$ cat src/rtl/alu_sequencer.sv
//==============================================================================
// Module   : alu_sequencer
// Brief    : Multi-cycle ALU: single-cycle ops, iterative shifts, shift-add MUL.
// Revision : 1.0
//==============================================================================
`default_nettype none

module alu_sequencer #(
    parameter int DATA_WIDTH = 8
) (
    input  logic                  clk,
    input  logic                  rst_n,
    input  logic                  start,
    input  logic [DATA_WIDTH-1:0] dr0,
    input  logic [DATA_WIDTH-1:0] dr1,
    input  logic [DATA_WIDTH-1:0] cr,
    output logic                  busy,
    output logic                  done,
    output logic [DATA_WIDTH-1:0] result,
    output logic [DATA_WIDTH-1:0] result_hi,
    output logic [3:0]            flags,
    output logic                  err
);

    localparam int c_CNT_W = $clog2(DATA_WIDTH + 1);

    localparam logic [3:0] c_OP_ADD = 4'd0;
    localparam logic [3:0] c_OP_SUB = 4'd1;
    localparam logic [3:0] c_OP_AND = 4'd2;
    localparam logic [3:0] c_OP_OR  = 4'd3;
    localparam logic [3:0] c_OP_XOR = 4'd4;
    localparam logic [3:0] c_OP_SHL = 4'd5;
    localparam logic [3:0] c_OP_SHR = 4'd6;
    localparam logic [3:0] c_OP_MUL = 4'd7;

    typedef enum logic [2:0] {
        S_IDLE  = 3'd0,
        S_EXEC  = 3'd1,
        S_SHIFT = 3'd2,
        S_MUL   = 3'd3,
        S_DONE  = 3'd4
    } state_t;

    state_t                r_state;
    state_t                w_next;
    logic [DATA_WIDTH-1:0] r_a;
    logic [DATA_WIDTH-1:0] r_b;
    logic [DATA_WIDTH-1:0] r_acc;
    logic [3:0]            r_op;
    logic [c_CNT_W-1:0]    r_cnt;
    logic [DATA_WIDTH-1:0] r_result;
    logic [DATA_WIDTH-1:0] r_result_hi;
    logic [3:0]            r_flags;
    logic                  r_err;

    logic [3:0]            w_op_in;
    logic                  w_is_shift_in;
    logic [DATA_WIDTH:0]   w_sum;
    logic [DATA_WIDTH:0]   w_diff;
    logic [DATA_WIDTH-1:0] w_sh_val;
    logic                  w_sh_out;
    logic [DATA_WIDTH:0]   w_mul_sum;
    logic [DATA_WIDTH-1:0] w_mul_hi;
    logic [DATA_WIDTH-1:0] w_mul_lo;
    logic                  w_load;
    logic [DATA_WIDTH-1:0] w_res;
    logic [DATA_WIDTH-1:0] w_res_hi;
    logic                  w_c;
    logic                  w_v;
    logic                  w_err;
    logic                  w_unused_cr;

    assign w_op_in       = cr[3:0];
    assign w_unused_cr   = ^cr[DATA_WIDTH-1:4];
    assign w_is_shift_in = (w_op_in == c_OP_SHL) || (w_op_in == c_OP_SHR);

    assign w_sum  = {1'b0, r_a} + {1'b0, r_b};
    assign w_diff = {1'b0, r_a} - {1'b0, r_b};

    assign w_sh_val = (r_op == c_OP_SHL) ? {r_a[DATA_WIDTH-2:0], 1'b0}
                                         : {1'b0, r_a[DATA_WIDTH-1:1]};
    assign w_sh_out = (r_op == c_OP_SHL) ? r_a[DATA_WIDTH-1] : r_a[0];

    // One shift-add step: r_acc is the running high word, r_b shifts the
    // multiplier out LSB-first while product low bits shift in from the top.
    assign w_mul_sum = r_b[0] ? ({1'b0, r_acc} + {1'b0, r_a}) : {1'b0, r_acc};
    assign w_mul_hi  = w_mul_sum[DATA_WIDTH:1];
    assign w_mul_lo  = {w_mul_sum[0], r_b[DATA_WIDTH-1:1]};

    always_ff @(posedge clk or negedge rst_n) begin
        if (!rst_n) begin
            r_state <= S_IDLE;
        end else begin
            r_state <= w_next;
        end
    end

    always_comb begin
        w_next   = r_state;
        w_load   = 1'b0;
        w_res    = '0;
        w_res_hi = '0;
        w_c      = 1'b0;
        w_v      = 1'b0;
        w_err    = 1'b0;
        busy     = (r_state != S_IDLE);
        done     = (r_state == S_DONE);
        case (r_state)
            S_IDLE: begin
                if (start) begin
                    if (w_op_in == c_OP_MUL) begin
                        w_next = S_MUL;
                    end else if (w_is_shift_in && (dr1[2:0] != 3'd0)) begin
                        w_next = S_SHIFT;
                    end else begin
                        w_next = S_EXEC;
                    end
                end
            end
            S_EXEC: begin
                w_load = 1'b1;
                w_next = S_DONE;
                case (r_op)
                    c_OP_ADD: begin
                        w_res = w_sum[DATA_WIDTH-1:0];
                        w_c   = w_sum[DATA_WIDTH];
                        w_v   = (r_a[DATA_WIDTH-1] == r_b[DATA_WIDTH-1]) &&
                                (w_sum[DATA_WIDTH-1] != r_a[DATA_WIDTH-1]);
                    end
                    c_OP_SUB: begin
                        w_res = w_diff[DATA_WIDTH-1:0];
                        w_c   = w_diff[DATA_WIDTH];
                        w_v   = (r_a[DATA_WIDTH-1] != r_b[DATA_WIDTH-1]) &&
                                (w_diff[DATA_WIDTH-1] != r_a[DATA_WIDTH-1]);
                    end
                    c_OP_AND: w_res = r_a & r_b;
                    c_OP_OR:  w_res = r_a | r_b;
                    c_OP_XOR: w_res = r_a ^ r_b;
                    c_OP_SHL, c_OP_SHR: w_res = r_a;
                    default:  w_err = 1'b1;
                endcase
            end
            S_SHIFT: begin
                if (r_cnt == c_CNT_W'(1)) begin
                    w_load = 1'b1;
                    w_res  = w_sh_val;
                    w_c    = w_sh_out;
                    w_next = S_DONE;
                end
            end
            S_MUL: begin
                if (r_cnt == c_CNT_W'(1)) begin
                    w_load   = 1'b1;
                    w_res    = w_mul_lo;
                    w_res_hi = w_mul_hi;
                    w_c      = |w_mul_hi;
                    w_next   = S_DONE;
                end
            end
            S_DONE: w_next = S_IDLE;
            default: w_next = S_IDLE;
        endcase
    end

    always_ff @(posedge clk or negedge rst_n) begin
        if (!rst_n) begin
            r_a   <= '0;
            r_b   <= '0;
            r_acc <= '0;
            r_op  <= '0;
            r_cnt <= '0;
        end else begin
            case (r_state)
                S_IDLE: begin
                    if (start) begin
                        r_a   <= dr0;
                        r_b   <= dr1;
                        r_op  <= w_op_in;
                        r_acc <= '0;
                        r_cnt <= (w_op_in == c_OP_MUL) ? c_CNT_W'(DATA_WIDTH)
                                                       : c_CNT_W'(dr1[2:0]);
                    end
                end
                S_SHIFT: begin
                    r_a   <= w_sh_val;
                    r_cnt <= r_cnt - c_CNT_W'(1);
                end
                S_MUL: begin
                    r_acc <= w_mul_hi;
                    r_b   <= w_mul_lo;
                    r_cnt <= r_cnt - c_CNT_W'(1);
                end
                default: ;
            endcase
        end
    end

    // Result registers only move when an op completes, so they hold while busy.
    always_ff @(posedge clk or negedge rst_n) begin
        if (!rst_n) begin
            r_result    <= '0;
            r_result_hi <= '0;
            r_flags     <= '0;
            r_err       <= 1'b0;
        end else if (w_load) begin
            r_result    <= w_res;
            r_result_hi <= w_res_hi;
            r_flags     <= {(w_res == '0), w_c, w_res[DATA_WIDTH-1], w_v};
            r_err       <= w_err;
        end
    end

    assign result    = r_result;
    assign result_hi = r_result_hi;
    assign flags     = r_flags;
    assign err       = r_err;

endmodule

`default_nettype wire

$ cat config.mk
export PLATFORM = asap7
export DESIGN_NAME = alu_sequencer
export DESIGN_NICKNAME = d
export VERILOG_FILES = /design/src/rtl/alu_sequencer.sv
export SDC_FILE = /design/constraint.sdc
export NUM_CORES = 1
export LEC_CHECK = 0
export BUFFER_PORTS_ARGS = -buffer_cell BUFx4_ASAP7_75t_R
export CAP_MARGIN = 20
export CORE_AREA = 1 1 18.5 18.7
export CORNER = BC
export CTS_BUF_LIST = BUFx8_ASAP7_75t_R
export CTS_CLUSTER_DIAMETER = 50
export CTS_CLUSTER_SIZE = 8
export DETAILED_ROUTE_END_ITERATION = 10
export DIE_AREA = 0 0 19.5 19.7
export GPL_TIMING_DRIVEN = 0
export PLACE_DENSITY = 0.47
export SLEW_MARGIN = 20
export SYNTH_ARGS = -nofsm -noshare
export SYNTH_HDL_FRONTEND = slang
export SYNTH_SLANG_ARGS = --single-unit
$ cat constraint.sdc
# times in ps, capacitances in fF
create_clock -name clk -period 400 [get_ports clk]
set_clock_uncertainty 20 [all_clocks]
set_input_delay 40 -clock clk [delete_from_list [all_inputs] [get_ports clk]]
set_output_delay 40 -clock clk [all_outputs]
set_load 2 [all_outputs]
# Yosys cells after proc, flatten, opt, wreduce, memory -nomap -nowiden

Cells that the tools add are included.

Add/sub/neg operators: 4
Equality and inequality tests: 20
Mux-type cells: 33
Bitwise operators: 3
Reductions and logical operators: 21

Operator list:

| kind                                                             | count |
|---|---|
| 8-bit two-way mux                                                | 8 |
| 8-bit case mux with 2 select lines                               | 3 |
| 8-bit case mux with 6 select lines                               | 1 |
| 4-bit by 3-bit == test with 1-bit output (second input constant) | 6 |
| 8-bit case mux with 3 select lines                               | 1 |
| 8-bit by 8-bit adder with 9-bit output                           | 2 |
| 2-bit AND reduction                                              | 5 |
| 9-bit two-way mux                                                | 1 |
| 3-bit case mux with 3 select lines                               | 1 |
| 8-bit by 8-bit subtractor with 9-bit output                      | 1 |
| 8-bit AND                                                        | 1 |
| 4-bit by 1-bit == test with 1-bit output (second input constant) | 2 |
| 4-bit by 2-bit == test with 1-bit output (second input constant) | 2 |
| 8-bit logical NOT                                                | 1 |
| 4-bit two-way mux                                                | 2 |
| 8-bit bitwise OR                                                 | 1 |
| 4-bit case mux with 2 select lines                               | 1 |
| 8-bit OR reduction                                               | 1 |
| 8-bit bitwise XOR                                                | 1 |
| 1-bit two-way mux                                                | 7 |
| 7-bit OR reduction                                               | 1 |
| 3-bit by 2-bit == test with 1-bit output (second input constant) | 2 |
| 3-bit two-way mux                                                | 2 |
| 1-bit case mux with 2 select lines                               | 3 |
| other kinds (16)                                                 | 25 |

Bits in registers: 56
Output and inout port bits: 23
Logic and storage cells: 91

# Logic depth before layout (Yosys ltp)

Gate-level depths: netlist of the first run.

Depth in word-level cells: 7
Depth in mapped cells: 14
Mapped depth without buffers: 13

# Worst setup path before layout of the first run

Ideal clock, no wire load.

Path type: register to register
Start point: reg r_b[0]
End point: reg r_flags[3] (netlist: flags[3])
Library setup time: 14.9 ps
Arrival time: 308.5 ps
Setup slack: 56.6 ps
Cell stages (with the launch flop): 14
Path through: DFFASRHQNx1 > BUFx2 > INVx1 > AND2x2 > FAx1 > INVx1 > FAx1 > MAJx2 > MAJx2 > XNOR2x2 > OA222x2 > OA22x2 > AND5x1 > AO32x1

Word-level cells in the longest chain between the ends: 4
Elaborated cells on any way between the ends: 10
Classes of those cells: 2 x add/sub; 4 x mux; 3 x bitwise; 1 x reduce/logical

Ends and longest elaborated chain:

| element                                                                   | line     | text |
|---|---|---|
| start: declaration                                                        | 47       | `logic [DATA_WIDTH-1:0] r_b;` |
| start signal: assignment                                                  | 177      | `r_b <= dr1;` |
| start signal: assignment                                                  | 190      | `r_b <= w_mul_lo;` |
| 8-bit by 8-bit subtractor with 9-bit output, or another cell as far along | 78       | `assign w_diff = {1'b0, r_a} - {1'b0, r_b};` |
| 8-bit case mux with 6 select lines or 8-bit two-way mux (tied branches)   | 123, 152 |  |
| 8-bit case mux with 3 select lines (*)                                    | 108      | `case (r_state)` |
| 8-bit logical NOT (*)                                                     | 208      | `r_flags <= {(w_res == '0), w_c, w_res[DATA_WIDTH-1], w_v};` |
| end signal: assignment                                                    | 208      |  |
| end: declaration                                                          | 53       | `logic [3:0] r_flags;` |

Every way passes the cells marked *; elsewhere a longest branch is shown, timed or not.
A chain may end at the register's enable or synchronous reset.

# Worst setup path in the final report of the first run

Same ends and word-level chain as after synthesis.

==> impl_metrics.yaml, run 1 <==
sta:
  fmax_mhz: 2666
  final-hold-violation-count: 0
  fin_setup_tns_ps: 0
  rsz0062_at_grt: "no"
  setup_viol: 0
  holdWs_ps: 0.8649
  min_period_over_period: 0.9376
  tightest_slew_ps: 183.5
  post-route-min-period_ps: 375.1
  drv_slew: 0
  slew_headroom: 0.4267
  setup_slack_ps: 24.94
floorplanning:
  start_util: 0.2261
  fp.dieW_um: 19.50
  die-area_um2: 384.2
  io-pin-count: 50
  die_h_um: 19.70
  core-area_um2: 306.1
  rows: 65
power:
  switching_share: 0.4524
  p_clk_frac: 0.064
  p_leak_nw: 46.27
  p_total_mw: 2.212
  p_int_mw: 1.211
  peakVddDrop_mv: 5.089
  p_per_area_nw_per_um2: 27150
  power_frac_comb: 0.761
  p_switching_mw: 1.001
  pwr-share-seq: 0.175
clock_network:
  ctsRootBufferMaster: "BUFx8"
  post_cts.repair.setup_buffers: 0
  cts_max_level: 2
  cts_tree: "done"
  clkLatencyLatePin_ps: 41
  cts.sinks: 55
  cts_buffers: 5
  cts_hold_buf: 4
  cts_buffer_depth: 2
  cts_resized: 0
  clk_pin_slew_ps: 15
layout:
  drive_gt1_frac: 0.3890
  layout.nets: 683
  num_antenna_cells: 0
  final_area_um2: 81.46
  layout_commonest_cell: "INVx1"
  areaGrowthSynthToFinish_pct: 17.67
  final_cell_mix: "60 x INVx1, 55 x DFFASRHQNx1, 55 x TIEHIx1, 45 x BUFx4, 40 x BUFx2"
  finalCoreUtilization: 0.2661
  layoutNonFillerInstCount: 783
yosys:
  synthArstFlopShare: 1.000
  syn_avg_cell_area_um2: 0.1277
  ys_seq_area_frac: 0.3012
  syn_inst: 542
  synth-seq-cells: 55
  syn_area_um2: 69.23
  ys.warnings.count: 1
  yosys.cell_types.count: 40
  ys_top_cells_by_area: "DFFASRHQNx1 30%, AO21x1 4.8%, OR3x1 4.8%"
  synth_top_cell_by_area: "DFFASRHQNx1"
  synth_ff_type: "DFFASRHQNx1"
  synth_top_area_share: 0.3012
route:
  totalWireLength_um: 1911
  wl_per_cell_um: 2.441
  antenna_left: 0
  drt_iter0_markers: 153
  viasPerCell: 6.921
  firstDrtPassIters: 4
  drc: 0
  via_count: 5419
setup_path:
  start_kind: "flop"
  r2r_start: "r_b[0]"
  crit_fanout: 9
  endpoint: "flags[3]"
  crit_path_end_kind: "flop"
  cp.arrival_ps: 382
  rr_endpoint: "flags[3]"
  r2r_setup_slack_ps: 25
  required_ps: 407
  worstSetupPathType: "flop to flop"
  r2r_cells: 13
  critPathLaunch: "r_b[0]"
placement:
  dpl.cell_count: 771
  dp_slack_ps: 25.71
  place_hpwl_um: 1477
  placed_cell_area_um2: 79.97
  portBuffers: 45
  place.gp.congestion: 0.5824
grt:
  grt_pass1_wl_um: 2843
  grt_pass1_vias: 4685
  grt_usage: 0.06011
  grt_max_degree: 56
  grt-ovfl-total: 0
hold_path:
  hp-class: "primary input to asynchronous set/reset pin"
flow_run:
  maxCapViolCount: 0
status:
  status: "complete, no violations"
## synth_stat cells (6+ instances only)
master / number
AO21x1: 38
NAND2x1: 33
DFFASRHQNx1: 55
AND4x1: 7
BUFx6f: 7
XNOR2x2: 15
XOR2x2: 9
OR3x1: 38
OA21x2: 25
AO32x1: 6
OAI21x1: 18
OR2x2: 13
BUFx2: 36
AND2x2: 26
AOI21x1: 26
INVx1: 59
OA211x2: 24
AND3x1: 17
MAJx2: 22
OAI22x1: 12
OA22x2: 10
NOR2x1: 11
## how the worst min path moves through the flow
stage | cells after the start | end | start
final | 2 | r_a[7] | rst_n
after global routing | 2 | r_state[0] | start
after CTS | 2 | r_op[1] | cr[1]
after detailed placement | 1 | result[2] | result[2]
after global placement | 1 | result[4] | result[4]
after floorplan | 0 | err | rst_n
## cell families after synthesis
group,synth area share
AO/OA/AOI/OAI,0.2799
AND/OR/NAND/NOR,0.1986
buffers and inverters,0.09794
other,0.0006318
adder cells (fa/ha/maj),0.05350
XOR/XNOR,0.06824
flip-flops,0.3012
## registers in the layout, summed over array words and instances (netlist names)
register and cells:
r_acc 8, result_hi 8, r_state 3, r_cnt 4, flags 4, r_a 8
err 1, result 7, r_op 4, r_b 8
## layout make-up
cell class | count | area, um2
Buffer | 47 | 4.024
Clock buffer | 6 | 1.050
Clock inverter | 2 | 0.1458
Fill cell | 1450 | 224.6
Inverter | 61 | 2.756
Multi-Input combinational cell | 378 | 41.55
Sequential cell | 55 | 20.85
Tap cell | 130 | 3.791
Tie cell | 55 | 2.406
Timing Repair Buffer | 49 | 4.884
## per-layer routing
metal  up-vias  global-route usage  share of wire  wire length [um]
M1        2023                   -              -                 -
M2        3112              0.1589           0.47               902
M3         262              0.1071           0.44               836
M4          22             0.01871          0.077               148
M5           0            0.008860          0.012                22
M6           0                   0              0                 0
M7           -                   0              0                 0
## power groups by stage
stage	clock [mW]	combinational, mW	sequential [mW]
detailed placement	0	1.68	0.392
floorplan	0	1.46	0.376
CTS	0.146	1.69	0.388
finish	0.142	1.68	0.387
global placement	0	1.68	0.393
global route	0.152	1.75	0.392
## critical path: stages (launching register included)
cell,delay (ps)
DFFASRHQNx1,39
BUFx2,25
INVx1,27
AND2x2,26
FAx1,21
INVx1,17
FAx1,29
MAJx2,25
MAJx2,18
XNOR2x2,21
OA222x2,24
OA22x2,20
AND5x1,30
AO32x1,18
Power figures use the tool's default switching activity.
==> inputs of run 2 (changes only) <==
--- a/config.mk
+++ b/config.mk
@@ -15,6 +15,7 @@
 export DETAILED_ROUTE_END_ITERATION = 10
 export DIE_AREA = 0 0 19.5 19.7
 export GPL_TIMING_DRIVEN = 0
+export MAX_ROUTING_LAYER = M5
 export PLACE_DENSITY = 0.47
 export SLEW_MARGIN = 20
 export SYNTH_ARGS = -nofsm -noshare
==> run 2 against run 1 <==
Net effect: the run now ends with negative hold slack unresolved; cell count is the same; global-route usage grew 1.8 points; register-to-register slack is essentially flat; die area is the same; maximum frequency shrank 0.19%; hold slack lost 2.2 ps; combinational power is essentially flat; sequential share of layout area is the same; design area is the same; power is essentially flat.
==> impl_metrics.yaml, run 2 (synthesis gave the netlist of run 1 again) <==
power:
  p_int_mw: 1.211
  power_frac_comb: 0.760
  p_per_area_nw_per_um2: 27170
  p_leak_nw: 46.27
  switching_share: 0.4527
  peakVddDrop_mv: 5.068
  pwr-share-seq: 0.175
  p_clk_frac: 0.065
  p_switching_mw: 1.002
sta:
  min_period_over_period: 0.9395
  slew_headroom: 0.3923
  fmax_mhz: 2661
  final-hold-violation-count: 1
  setup_viol: 0
  fin_setup_tns_ps: 0
  rsz0062_at_grt: "no"
  tightest_slew_ps: 194.5
  post-route-min-period_ps: 375.8
  holdWs_ps: -1.370
  drv_slew: 0
flow_run:
  maxCapViolCount: 0
setup_path:
  crit_chain: "BUFx2 -> INVx1 -> AND2x2 -> FAx1 -> INVx1 -> FAx1 -> MAJx2 -> MAJx2 -> XNOR2x2 -> OA222x2 -> OA22x2 -> AND5x1 -> AO32x1"
  cp.depth: 13
  cp.arrival_ps: 383
  r2r_cells: 13
  crit_fanout: 9
  slowest_stage: "DFFASRHQNx1"
  worst_path_dominant_cell_family: "adder cells"
  worstSetupPathType: "flop to flop"
  start_kind: "flop"
  crit_path_end_kind: "flop"
  cp.buffers_inverters: 3
  cpPeakStageDelay_ps: 39
  required_ps: 407
floorplanning:
  core-area_um2: 306.1
  rows: 65
  start_util: 0.2261
  die_h_um: 19.70
  io-pin-count: 50
  fp.dieW_um: 19.50
  die-area_um2: 384.2
grt:
  top_usage_layer: "M2"
  grt_util_m2: 0.1596
  grt_usage: 0.07800
  grt_max_degree: 56
  grt-ovfl-total: 0
  grt_pass1_wl_um: 2831
  gr-usage-m3: 0.1074
  grt_pass1_vias: 4675
  grt_use_m4: 0.01689
placement:
  portBuffers: 45
  place.gp.congestion: 0.6455
  place_hpwl_um: 1477
clock_network:
  cts_buffers: 5
  cts_resized: 0
  cts_tree: "done"
  cts_buffer_depth: 2
  ctsRootBufferMaster: "BUFx8"
  cts_max_level: 2
  cts.sinks: 55
  post_cts.repair.setup_buffers: 0
  clk_pin_slew_ps: 15
  clkLatencyLatePin_ps: 41
layout:
  finalCoreUtilization: 0.2661
  num_antenna_cells: 0
  areaGrowthSynthToFinish_pct: 17.67
  drive_gt1_frac: 0.3890
  layout.nets: 683
  final_cell_mix: "60 x INVx1, 55 x DFFASRHQNx1, 55 x TIEHIx1, 45 x BUFx4, 40 x BUFx2"
  n_fill_cell: 1450
  layout_commonest_cell: "INVx1"
route:
  wl_per_cell_um: 2.442
  viasPerCell: 6.870
  drc: 0
  totalWireLength_um: 1912
  firstDrtPassIters: 3
  drt_iter0_markers: 169
  via_count: 5379
  antenna_left: 0
hold_path:
  hp-class: "primary input to asynchronous set/reset pin"
status:
  status: "complete, but fails checks"
  failed_checks: "negative hold slack"
## run 2: cell counts in the layout (fill, tap and decap cells not counted)
No cell type changed its count.
## run 2: final cells by class
cell class / instances / area [um2] / area share
multi-input cells: 378 / 41.55 / 0.5101
flip-flops and latches: 55 / 20.85 / 0.2560
repair buffers: 49 / 4.884 / 0.05996
plain buffers: 47 / 4.024 / 0.04940
well taps: 130 / 3.791 / 0.04654
inverters: 61 / 2.756 / 0.03383
tie cells: 55 / 2.406 / 0.02953
clock buffers: 6 / 1.050 / 0.01289
clock inverters: 2 / 0.1458 / 0.001790
## run 2: metrics by stage
stage	cell area, um2	hold slack, ps	cells	setup WS (ps)	power [mW]
final	81.46	-1.370	783	24.21	2.213
after global routing	81.46	0.1417	783	14.31	2.295
after CTS	81.46	0.1963	783	23.77	2.220
after detailed placement	79.97	18.47	771	25.63	2.075
after global placement	79.97	18.20	771	25.06	2.075
after floorplan	71.59	3.097	596	56.63	1.832
## run 2: power by group through the flow
stage	logic [mW]	registers [mW]	clock network [mW]
final	1.68	0.387	0.143
after global routing	1.75	0.392	0.152
after CTS	1.69	0.388	0.146
after detailed placement	1.68	0.392	0
after global placement	1.68	0.393	0
after floorplan	1.46	0.376	0
## run 2: final timing paths
kind | start | endpoint | slack (ps)
min | rst_n | r_op[3] | -1
max in group asynchronous | rst_n | result[6] | 302
max reg2reg | r_b[0] | flags[3] | 24
min in group clk | cr[1] | r_op[1] | 1
min reg2reg | flags[0] | flags[0] | 18
max | r_b[0] | flags[3] | 24
## run 2: timing repair
| action | CTS | global route |
|---|---|---|
| hold buffers | 4 | 0 |
| endpoints found under the setup margin | 0 | 0 |
| hold endpoints to repair | 13 | 0 |
## run 2: layer usage
metal	vias up	wire [um]
M1	2022	-
M3	197	842
M2	3134	927
M5	0	21
M7	-	0
M4	26	121
M6	0	0
==> inputs of run 3 (changes only) <==
--- a/config.mk
+++ b/config.mk
@@ -7,6 +7,8 @@
 export LEC_CHECK = 0
 export BUFFER_PORTS_ARGS = -buffer_cell BUFx4_ASAP7_75t_R
 export CAP_MARGIN = 20
+export CELL_PAD_IN_SITES_DETAIL_PLACEMENT = 0
+export CELL_PAD_IN_SITES_GLOBAL_PLACEMENT = 1
 export CORE_AREA = 1 1 18.5 18.7
 export CORNER = BC
 export CTS_BUF_LIST = BUFx8_ASAP7_75t_R
@@ -16,7 +18,7 @@
 export DIE_AREA = 0 0 19.5 19.7
 export GPL_TIMING_DRIVEN = 0
 export MAX_ROUTING_LAYER = M5
-export PLACE_DENSITY = 0.47
+export PLACE_DENSITY = 0.53
 export SLEW_MARGIN = 20
 export SYNTH_ARGS = -nofsm -noshare
 export SYNTH_HDL_FRONTEND = slang
==> run 3 against run 2 <==
Net effect: highest routed layer unchanged; design area up 0.18%; routed wire length grew 1.6%; non-clock buffer count increased by 2; hold slack worse by 0.21 ps; cell count grew 0.26%; register-to-register slack is essentially flat; critical path type unchanged; worst setup slack gained 1.4 ps; the flow still finishes with violations (negative hold slack); sequential cell count unchanged; via count up 1.1%.
==> impl_metrics.yaml, run 3 (synthesis gave the netlist of run 1 again) <==
setup_path:
  cp.buffers_inverters: 3
  worstSetupPathType: "flop to flop"
  r2r_setup_slack_ps: 26
  rr_endpoint: "flags[3]"
  r2r_start: "r_b[0]"
  crit_chain: "BUFx2 -> INVx1 -> AND2x2 -> FAx1 -> INVx1 -> FAx1 -> MAJx2 -> MAJx2 -> XNOR2x2 -> OA222x2 -> OA22x2 -> AND5x1 -> AO32x1"
  slowest_stage: "DFFASRHQNx1"
  worst_path_dominant_cell_family: "adder cells"
  cpPeakStageDelay_ps: 39
  cp.arrival_ps: 381
  required_ps: 407
  start_kind: "flop"
  crit_path_end_kind: "flop"
  r2r_cells: 13
  crit_fanout: 9
grt:
  grt-ovfl-total: 0
  grt_usage: 0.07994
  grt_pass1_vias: 5003
  grt_pass1_wl_um: 2916
  grt_max_degree: 56
sta:
  holdWs_ps: -1.584
  post-route-min-period_ps: 374.4
  drv_slew: 0
  rsz0062_at_grt: "no"
  slew_headroom: 0.4281
  final-hold-violation-count: 8
  tightest_slew_ps: 183.0
  setup_viol: 0
  fmax_mhz: 2671
  fin_setup_tns_ps: 0
  min_period_over_period: 0.9360
layout:
  layout.nets: 685
  num_antenna_cells: 0
  layoutNonFillerInstCount: 785
  n_fill_cell: 1425
  multi_input_area_um2: 41.55
  layout_commonest_cell: "INVx1"
  final_cell_mix: "60 x INVx1, 55 x DFFASRHQNx1, 55 x TIEHIx1, 45 x BUFx4, 42 x BUFx2"
  drive_gt1_frac: 0.3908
  seqCellArea_um2: 20.85
  areaGrowthSynthToFinish_pct: 17.88
clock_network:
  cts_tree: "done"
  cts_buffers: 5
  post_cts.repair.setup_buffers: 0
  ctsRootBufferMaster: "BUFx8"
  cts_hold_buf: 5
  cts_max_level: 2
  cts_resized: 0
  clkLatencyLatePin_ps: 41
  cts.sinks: 55
  clk_pin_slew_ps: 16
  cts_buffer_depth: 2
placement:
  portBuffers: 45
  place_hpwl_um: 1522
  place.gp.congestion: 0.6128
  dpl.cell_count: 771
power:
  peakVddDrop_mv: 4.715
  p_per_area_nw_per_um2: 27160
  p_leak_nw: 46.35
route:
  wl_m2_um: 887
  totalWireLength_um: 1942
  firstDrtPassIters: 4
  viasPerCell: 6.926
  via_count: 5437
  wl_per_cell_um: 2.474
  wl_m3_um: 903
  drc: 0
  wl_m4_um: 129
  antenna_left: 0
  drt_iter0_markers: 120
floorplanning:
  start_util: 0.2261
  die-area_um2: 384.2
  io-pin-count: 50
  rows: 65
  die_h_um: 19.70
  fp.dieW_um: 19.50
  core-area_um2: 306.1
flow_run:
  maxCapViolCount: 0
hold_path:
  hp-class: "primary input to asynchronous set/reset pin"
status:
  status: "complete, but fails checks"
  failed_checks: "negative hold slack"
[run 3: worst max path at each step]
| stage | from | to | slack [ps] | cells after the start |
|---|---|---|---|---|
| 3_3_place_gp | r_b[0] | flags[3] | 27 | 13 |
| 5_1_grt | r_b[0] | flags[3] | 11 | 13 |
| 2_1_floorplan | r_b[0] | flags[3] | 57 | 13 |
| 3_5_place_dp | r_b[0] | flags[3] | 27 | 13 |
| 4_1_cts | r_b[0] | flags[3] | 24 | 13 |
| 6_report | r_b[0] | flags[3] | 26 | 13 |
[run 3: routing by layer]
layer	GRT usage	share of wire	vias up
M4	0.01426	0.066	17
M3	0.1198	0.46	278
M6	-	0	0
M5	0.008219	0.011	0
M7	-	0	-
M2	0.1552	0.46	3115
M1	-	-	2027
[run 3: final cells by class]
type                       instances  share of cell area
multi-input combinational        378              0.5092
inverter                          61             0.03377
sequential                        55              0.2555
clock inverter                     2            0.001787
timing repair buffer              51             0.06164
clock buffer                       6             0.01286
buffer                            47             0.04931
tap                              130             0.04645
tie                               55             0.02948
[run 3: per-stage QoR]
stage / instance area [um2] / utilization / worst slack, ps / hold WS (ps) / power (mW)
floorplan: 71.59 / - / 56.63 / 3.097 / 1.832
global route: 81.60 / 0.2666 / 10.71 / 0.7457 / 2.299
detailed placement: 79.97 / 0.2613 / 27.25 / 18.67 / 2.078
global placement: 79.97 / 0.2613 / 26.92 / 18.31 / 2.070
finish: 81.60 / 0.2666 / 25.59 / -1.584 / 2.216
CTS: 81.53 / 0.2663 / 23.91 / 0.08100 / 2.223
[run 3: report_power, final]
part / total [mW] / switching, mW / internal [mW]
logic: 1.69 / 0.853 / 0.833
registers: 0.386 / 0.0794 / 0.307
clock network: 0.143 / 0.0722 / 0.0708
total: 2.22 / 1.00 / 1.21
